### config.mk
export PLATFORM = ihp-sg13g2
export DESIGN_NAME = pc_return_stack_flat
export DESIGN_NICKNAME = d
export VERILOG_FILES = /design/src/rtl/rat_pkg.sv /design/src/rtl/pc_return_stack_if.sv /design/src/rtl/stack_ram.sv /design/src/rtl/pc_return_stack.sv /design/src/flat_wrapper.sv
export SDC_FILE = /design/constraint.sdc
export NUM_CORES = 1
export LEC_CHECK = 0
export ABC_AREA = 1
export BUFFER_PORTS_ARGS = -buffer_cell sg13g2_buf_2
export CORE_MARGIN = 25
export CORE_UTILIZATION = 45
export CTS_CLUSTER_DIAMETER = 80
export CTS_CLUSTER_SIZE = 5
export DETAILED_ROUTE_END_ITERATION = 10
export PLACE_DENSITY = 0.69
export SLEW_MARGIN = 10
export SYNTH_ARGS = -nofsm -noshare
export SYNTH_HDL_FRONTEND = slang
export SYNTH_HIERARCHICAL = 1
export SYNTH_SLANG_ARGS = --single-unit
### constraint.sdc
create_clock -name clk -period 1.85 [get_ports clk]
set_input_delay 0.0925 -clock clk [delete_from_list [all_inputs] [get_ports clk]]
set_output_delay 0.0925 -clock clk [all_outputs]
set_load 0.05 [all_outputs]
### src/rtl/rat_pkg.sv
// Shared definitions for the return-address stack and the PC source mux.
package rat_pkg;

  localparam int PC_W = 10;

  typedef enum logic [1:0] {
    SEL_IMMED  = 2'd0,
    SEL_STACK  = 2'd1,
    SEL_VECTOR = 2'd2
  } pc_mux_sel_e;

  localparam logic [PC_W-1:0] VECTOR_ADDR = 10'h3FF;

  typedef enum logic [1:0] {
    OP_NONE,
    OP_PUSH,
    OP_POP,
    OP_REPL
  } stack_op_e;

  // A simultaneous push/pop on an empty stack degrades to a plain push.
  function automatic stack_op_e decode_op(input logic push, input logic pop,
                                          input logic empty);
    stack_op_e op;
    op = OP_NONE;
    if (push && pop)  op = empty ? OP_PUSH : OP_REPL;
    else if (push)    op = OP_PUSH;
    else if (pop)     op = OP_POP;
    return op;
  endfunction

  function automatic logic [PC_W-1:0] pc_mux_next(input logic [1:0] sel,
                                                  input logic [PC_W-1:0] immed,
                                                  input logic [PC_W-1:0] from_stack);
    logic [PC_W-1:0] nxt;
    case (sel)
      SEL_IMMED:  nxt = immed;
      SEL_STACK:  nxt = from_stack;
      SEL_VECTOR: nxt = VECTOR_ADDR;
      default:    nxt = '0;
    endcase
    return nxt;
  endfunction

endpackage

### src/rtl/pc_return_stack_if.sv
// Control-unit side of the return-address stack: op requests in, stack status out.
interface pc_return_stack_if #(
  parameter int PC_W  = rat_pkg::PC_W,
  parameter int DEPTH = 32
);
  localparam int SPW = $clog2(DEPTH) + 1;

  logic            push;
  logic            pop;
  logic [PC_W-1:0] push_data;
  logic            sp_ld;
  logic [SPW-1:0]  sp_in;
  logic [PC_W-1:0] from_stack;
  logic [SPW-1:0]  sp;
  logic            empty;
  logic            full;
  logic            overflow;
  logic            underflow;

  modport master (
    output push, pop, push_data, sp_ld, sp_in,
    input  from_stack, sp, empty, full, overflow, underflow
  );

  modport slave (
    input  push, pop, push_data, sp_ld, sp_in,
    output from_stack, sp, empty, full, overflow, underflow
  );

endinterface

### src/rtl/stack_ram.sv
// Entry storage: one synchronous write port, one asynchronous read port.
module stack_ram #(
  parameter int WIDTH = rat_pkg::PC_W,
  parameter int DEPTH = 32
) (
  input  logic                     clk,
  input  logic                     we,
  input  logic [$clog2(DEPTH)-1:0] waddr,
  input  logic [WIDTH-1:0]         wdata,
  input  logic [$clog2(DEPTH)-1:0] raddr,
  output logic [WIDTH-1:0]         rdata
);

  logic [WIDTH-1:0] mem [DEPTH];

  always_ff @(posedge clk) begin
    if (we) mem[waddr] <= wdata;
  end

  assign rdata = mem[raddr];

endmodule

### src/rtl/pc_return_stack.sv
// Return-address stack: SP register, op decode, sticky flags and the
// zero-latency top-of-stack read path that feeds the PC mux.
module pc_return_stack #(
  parameter int PC_W  = rat_pkg::PC_W,
  parameter int DEPTH = 32
) (
  input logic              clk,
  input logic              rst,
  pc_return_stack_if.slave stk
);
  import rat_pkg::*;

  localparam int             AW     = $clog2(DEPTH);
  localparam int             SPW    = AW + 1;
  localparam logic [SPW-1:0] SP_MAX = SPW'(DEPTH);

  logic [SPW-1:0]  sp_q;
  logic            ovf_q;
  logic            unf_q;
  logic            empty;
  logic            full;
  stack_op_e       op;
  logic            wr_en;
  logic [AW-1:0]   wr_addr;
  logic [AW-1:0]   top_addr;
  logic [PC_W-1:0] rd_data;

  assign empty    = (sp_q == '0);
  assign full     = (sp_q == SP_MAX);
  assign op       = decode_op(stk.push, stk.pop, empty);
  assign top_addr = sp_q[AW-1:0] - AW'(1);

  // Reset and SP loads suppress the write so storage stays untouched.
  always_comb begin
    wr_en   = 1'b0;
    wr_addr = sp_q[AW-1:0];
    if (!rst && !stk.sp_ld) begin
      case (op)
        OP_PUSH: wr_en = !full;
        OP_REPL: begin
          wr_en   = 1'b1;
          wr_addr = top_addr;
        end
        default: wr_en = 1'b0;
      endcase
    end
  end

  always_ff @(posedge clk) begin
    if (rst) begin
      sp_q  <= '0;
      ovf_q <= 1'b0;
      unf_q <= 1'b0;
    end else if (stk.sp_ld) begin
      if (stk.sp_in > SP_MAX) begin
        sp_q  <= SP_MAX;
        ovf_q <= 1'b1;
      end else begin
        sp_q <= stk.sp_in;
      end
    end else begin
      case (op)
        OP_PUSH: begin
          if (full) ovf_q <= 1'b1;
          else      sp_q  <= sp_q + SPW'(1);
          // Only reachable with pop set when the stack was empty.
          if (stk.pop) unf_q <= 1'b1;
        end
        OP_POP: begin
          if (empty) unf_q <= 1'b1;
          else       sp_q  <= sp_q - SPW'(1);
        end
        default: sp_q <= sp_q;
      endcase
    end
  end

  stack_ram #(
    .WIDTH (PC_W),
    .DEPTH (DEPTH)
  ) u_ram (
    .clk   (clk),
    .we    (wr_en),
    .waddr (wr_addr),
    .wdata (stk.push_data),
    .raddr (top_addr),
    .rdata (rd_data)
  );

  assign stk.from_stack = empty ? '0 : rd_data;
  assign stk.sp         = sp_q;
  assign stk.empty      = empty;
  assign stk.full       = full;
  assign stk.overflow   = ovf_q;
  assign stk.underflow  = unf_q;

endmodule
### src/flat_wrapper.sv
// flat-port wrapper written by rule: the top's interface ports become plain ports
module pc_return_stack_flat import rat_pkg::*;
#(
  parameter int PC_W  = rat_pkg::PC_W,
  parameter int DEPTH = 32
)
  (clk, rst, stk_push, stk_pop, stk_push_data, stk_sp_ld, stk_sp_in, stk_from_stack, stk_sp, stk_empty, stk_full, stk_overflow, stk_underflow);
  pc_return_stack_if #(.PC_W(PC_W), .DEPTH(DEPTH)) stk_i ();
  input logic clk;
  input logic rst;
  input wire logic [$bits(stk_i.push)-1:0] stk_push;
  input wire logic [$bits(stk_i.pop)-1:0] stk_pop;
  input wire logic [$bits(stk_i.push_data)-1:0] stk_push_data;
  input wire logic [$bits(stk_i.sp_ld)-1:0] stk_sp_ld;
  input wire logic [$bits(stk_i.sp_in)-1:0] stk_sp_in;
  output wire logic [$bits(stk_i.from_stack)-1:0] stk_from_stack;
  output wire logic [$bits(stk_i.sp)-1:0] stk_sp;
  output wire logic [$bits(stk_i.empty)-1:0] stk_empty;
  output wire logic [$bits(stk_i.full)-1:0] stk_full;
  output wire logic [$bits(stk_i.overflow)-1:0] stk_overflow;
  output wire logic [$bits(stk_i.underflow)-1:0] stk_underflow;
  assign stk_i.push = stk_push;
  assign stk_i.pop = stk_pop;
  assign stk_i.push_data = stk_push_data;
  assign stk_i.sp_ld = stk_sp_ld;
  assign stk_i.sp_in = stk_sp_in;
  assign stk_from_stack = stk_i.from_stack;
  assign stk_sp = stk_i.sp;
  assign stk_empty = stk_i.empty;
  assign stk_full = stk_i.full;
  assign stk_overflow = stk_i.overflow;
  assign stk_underflow = stk_i.underflow;
  pc_return_stack #(.PC_W(PC_W), .DEPTH(DEPTH)) u_core (.clk(clk), .rst(rst), .stk(stk_i));
endmodule
==> flow_summary.json <==
{
  "result_of_the_run": "finished, violations left",
  "failing_checks": "fanout limit, setup timing",
  "utilization": 0.626,
  "post-place-cells": 2581,
  "dr.first_iter.drc_count": 1070,
  "endpoint_kind": "output pin",
  "nWellTaps": 0,
  "first_global_vias": 15500,
  "detailroute.via_count": 15900,
  "path_buf_inv": 5,
  "n_antenna_cell": 0,
  "fp.coreArea_sq_um": 68400,
  "p_per_area_nw_per_um2": 633,
  "cts_root_cell": "sg13g2_buf_8",
  "cts-buffers-inserted": 83,
  "die_h_um": 313,
  "place.detailed.hpwl_um": 50000,
  "critPathTopFamily": "simple AND/OR/NAND/NOR gates",
  "die-area_sq_um": 97800,
  "drc": 0,
  "detail-route-antenna-nets": 0,
  "viasPerCell": 5.74,
  "synth.distinct_cells": 29,
  "placement.io_buffers": 40,
  "worst_hold_path_type": "input port to flop",
  "htreeDepth": 4,
  "fin_crit_sh": 1.16,
  "setup_violations": 330,
  "grtUsageTotal": 0.0922,
  "timing_max_transition_violations_final": 0,
  "clock_sinks": 328,
  "row_count": 69,
  "critical_path.most_common_cell": "sg13g2_nand2_1",
  "static-leakage-power_nw": 1960,
  "route.final.wire_length_um": 71900,
  "fin_setup_tns_ns": -43.34,
  "grt_overflow": 0,
  "clk-insertion-delay-late_ns": 0.41,
  "max_cap_viol_count": 0,
  "antenna_violations_before_repair": 0,
  "max_freq_mhz": 466,
  "timing.critical_path.slowest_stage_cell": "sg13g2_nand3_1",
  "place_congestion": 0.502,
  "largest_driver_fanout_on_the_critical_path": 8,
  "vdd.ir_drop.worst_mv": 22.0,
  "fin_nets": 2776,
  "pre_cts_ws_ns": -0.0639,
  "ys_seq_area_frac": 0.517,
  "pins_over_their_fanout_limit": 1,
  "cp_data_required_time_ns": 1.76,
  "worst-setup-path-type": "flop to output pin",
  "timing.critical_path.cells": "nor2_2 > buf_2 > xnor2_1 > buf_8 > buf_16 > buf_8 > nand2_1 > nand3_1 > nand2_2 > nand2_2 > nand3_1 > nand2_1 > nand2_1 > nand2_1 > nor2b_2 > buf_8",
  "rsz0062_at_grt": "yes",
  "avgRoutedWirePerCell_um": 25.9,
  "crit_path_max_incr_delay_ns": 0.20,
  "worstMarginPinSlew_ns": 0.391,
  "syn_avg_cell_area_sq_um": 15.1,
  "die_x_um": 313,
  "synth.ff_latch_count": 328,
  "drt_pass1_iterations": 5,
  "clk_pin_slew_worst_paths_ns": 0.02,
  "post_synth_instance_area_sq_um": 31100,
  "max_slew_margin": 0.844,
  "worst-endpoint-arrival_ns": 2.05,
  "global_route_wire_length_before_repair_um": 106000,
  "finish.cell_count_without_fillers": 2772,
  "syn_inst": 2059,
  "cts_tree": "built",
  "final_period_minus_worst_setup_slack_ns": 2.14,
  "post-route-worst-setup-slack_ns": -0.295,
  "yosys_warnings": 5,
  "initial_core_util": 0.454,
  "io_pins": 41,
  "share_of_final_layout_standard_cells_stronger_than_drive_strength_1": 0.209,
  "clk_path_buf_depth": 3,
  "hold_violations": 0,
  "fin_worst_skew_ns": 0.0116,
  "grt_start_max_net_pins": 17,
  "layout_overhead_on_the_synthesized_area_pct": 37.8,
  "setup_crit_start_kind": "flop"
}
==> tightest hold or removal path, cell delays in order <==
cell,delay (ns)
sg13g2_buf_2,0.08
sg13g2_nand3b_1,0.06
sg13g2_nand2_2,0.12
sg13g2_inv_4,0.07
sg13g2_a21oi_2,0.06
==> area by class of cell <==
cell class	count	area, sq um
fillers	3341	25600
flip-flops and latches	328	16100
multi-input cells	1476	12900
repair buffers	447	6460
clock buffers	100	4400
tie cells	328	2380
inverters	91	557
clock inverters	2	10.9
==> where the power goes <==
part	total, mW	internal [mW]	switching (mW)
sequential	11.3	11.0	0.351
combinational	5.40	2.49	2.91
clock	10.4	7.56	2.82
==> kinds of logic (layout without fill, tap and decap cells) <==
group | Yosys count | after routing | synth area share
buffers and inverters | 253 | 640 | 0.0836
AND/OR/NAND/NOR | 1080 | 1080 | 0.281
flip-flops | 328 | 328 | 0.517
XOR/XNOR | 9 | 9 | 0.00421
AO/OA/AOI/OAI | 387 | 387 | 0.114
other | 2 | 328 | 0.000467
==> cells in the final DEF (no fill, tap or decap), types with 80 or more instances in the layout <==
cell type | netlist | routed
sg13g2_nand2_1 | 683 | 570
sg13g2_o21ai_1 | 332 | 332
sg13g2_inv_1 | 82 | 80
sg13g2_buf_2 | 28 | 96
sg13g2_buf_16 | 0 | 113
sg13g2_dfrbpq_1 | 328 | 325
sg13g2_nand3_1 | 181 | 181
sg13g2_nand2b_1 | 85 | 84
sg13g2_tiehi | 2 | 328
sg13g2_nand2_2 | 35 | 148
sg13g2_buf_8 | 17 | 121
sg13g2_buf_1 | 39 | 160
==> Yosys cell counts <==
master | count | share of area
sg13g2_nand3_1 | 181 | 0.053
sg13g2_nor3_2 | 11 | 0.0058
sg13g2_nor2_2 | 4 | 0.0014
sg13g2_buf_1 | 39 | 0.0091
sg13g2_a21o_1 | 2 | 0.00082
sg13g2_a21oi_1 | 49 | 0.014
sg13g2_buf_8 | 17 | 0.013
sg13g2_buf_4 | 78 | 0.036
sg13g2_o21ai_1 | 332 | 0.097
sg13g2_nand2_1 | 683 | 0.16
sg13g2_xnor2_1 | 8 | 0.0037
sg13g2_nor2_1 | 36 | 0.0084
sg13g2_inv_2 | 5 | 0.0012
sg13g2_buf_2 | 28 | 0.0082
sg13g2_a221oi_1 | 1 | 0.00047
sg13g2_nand2b_1 | 85 | 0.025
sg13g2_dfrbpq_1 | 328 | 0.52
sg13g2_inv_4 | 4 | 0.0014
sg13g2_tiehi | 2 | 0.00047
sg13g2_and2_1 | 1 | 0.00029
sg13g2_nand4_1 | 1 | 0.00035
sg13g2_nor4_1 | 2 | 0.00070
sg13g2_inv_1 | 82 | 0.014
sg13g2_nor3_1 | 3 | 0.00088
sg13g2_nor2b_1 | 19 | 0.0056
sg13g2_nand2_2 | 35 | 0.012
sg13g2_xor2_1 | 1 | 0.00047
sg13g2_a22oi_1 | 3 | 0.0010
sg13g2_nand3b_1 | 19 | 0.0078
==> metal layers <==
metal / vias to the layer above / GRT usage / wire length, um
Metal5: - / 0.000175 / 44
Metal1: 8021 / - / -
Metal4: 6 / 0.00322 / 3530
Metal2: 7382 / 0.227 / 37400
Metal3: 499 / 0.147 / 30900
==> flip-flops by register name, summed over array words and instances, names as in the netlist <==
name,cells
u_core/u_ram/mem,320
u_core/stk.sp,6
u_core/stk.overflow,1
u_core/stk.underflow,1
==> final timing paths <==
| path | from | end | slack (ns) | cells after the start |
|---|---|---|---|---|
| worst max-delay path | u_core/stk.sp[0] | stk_from_stack[2] | -0.29 | 16 |
| worst max register to register | u_core/stk.sp[0] | u_core/u_ram/mem[10][1] | -0.23 | 19 |
| worst min-delay path | stk_push | u_core/stk.sp[2] | 0.10 | 5 |
| worst min register to register | u_core/u_ram/mem[26][0] | u_core/u_ram/mem[26][0] | 0.28 | 2 |
==> stage by stage <==
| stage | area, sq um | hold WS, ns | power [mW] |
|---|---|---|---|
| global placement | 35100 | 0.247 | 15.5 |
| finish | 42800 | 0.104 | 27.1 |
| detailed placement | 35100 | 0.248 | 15.6 |
| global route | 42800 | 0.0510 | 27.9 |
| CTS | 41100 | 0.0284 | 26.7 |
| floorplan | 33400 | 0.145 | 14.1 |
==> repair_timing <==
item | in CTS | in global routing
hold endpoints to repair | 18 | 0
setup buffers | 50 | 38
pin swaps | 60 | 52
gates resized for setup | 166 | 236
endpoints found under the setup margin | 77 | 337
hold buffers | 13 | 0
(Power assumes the default switching activity.)
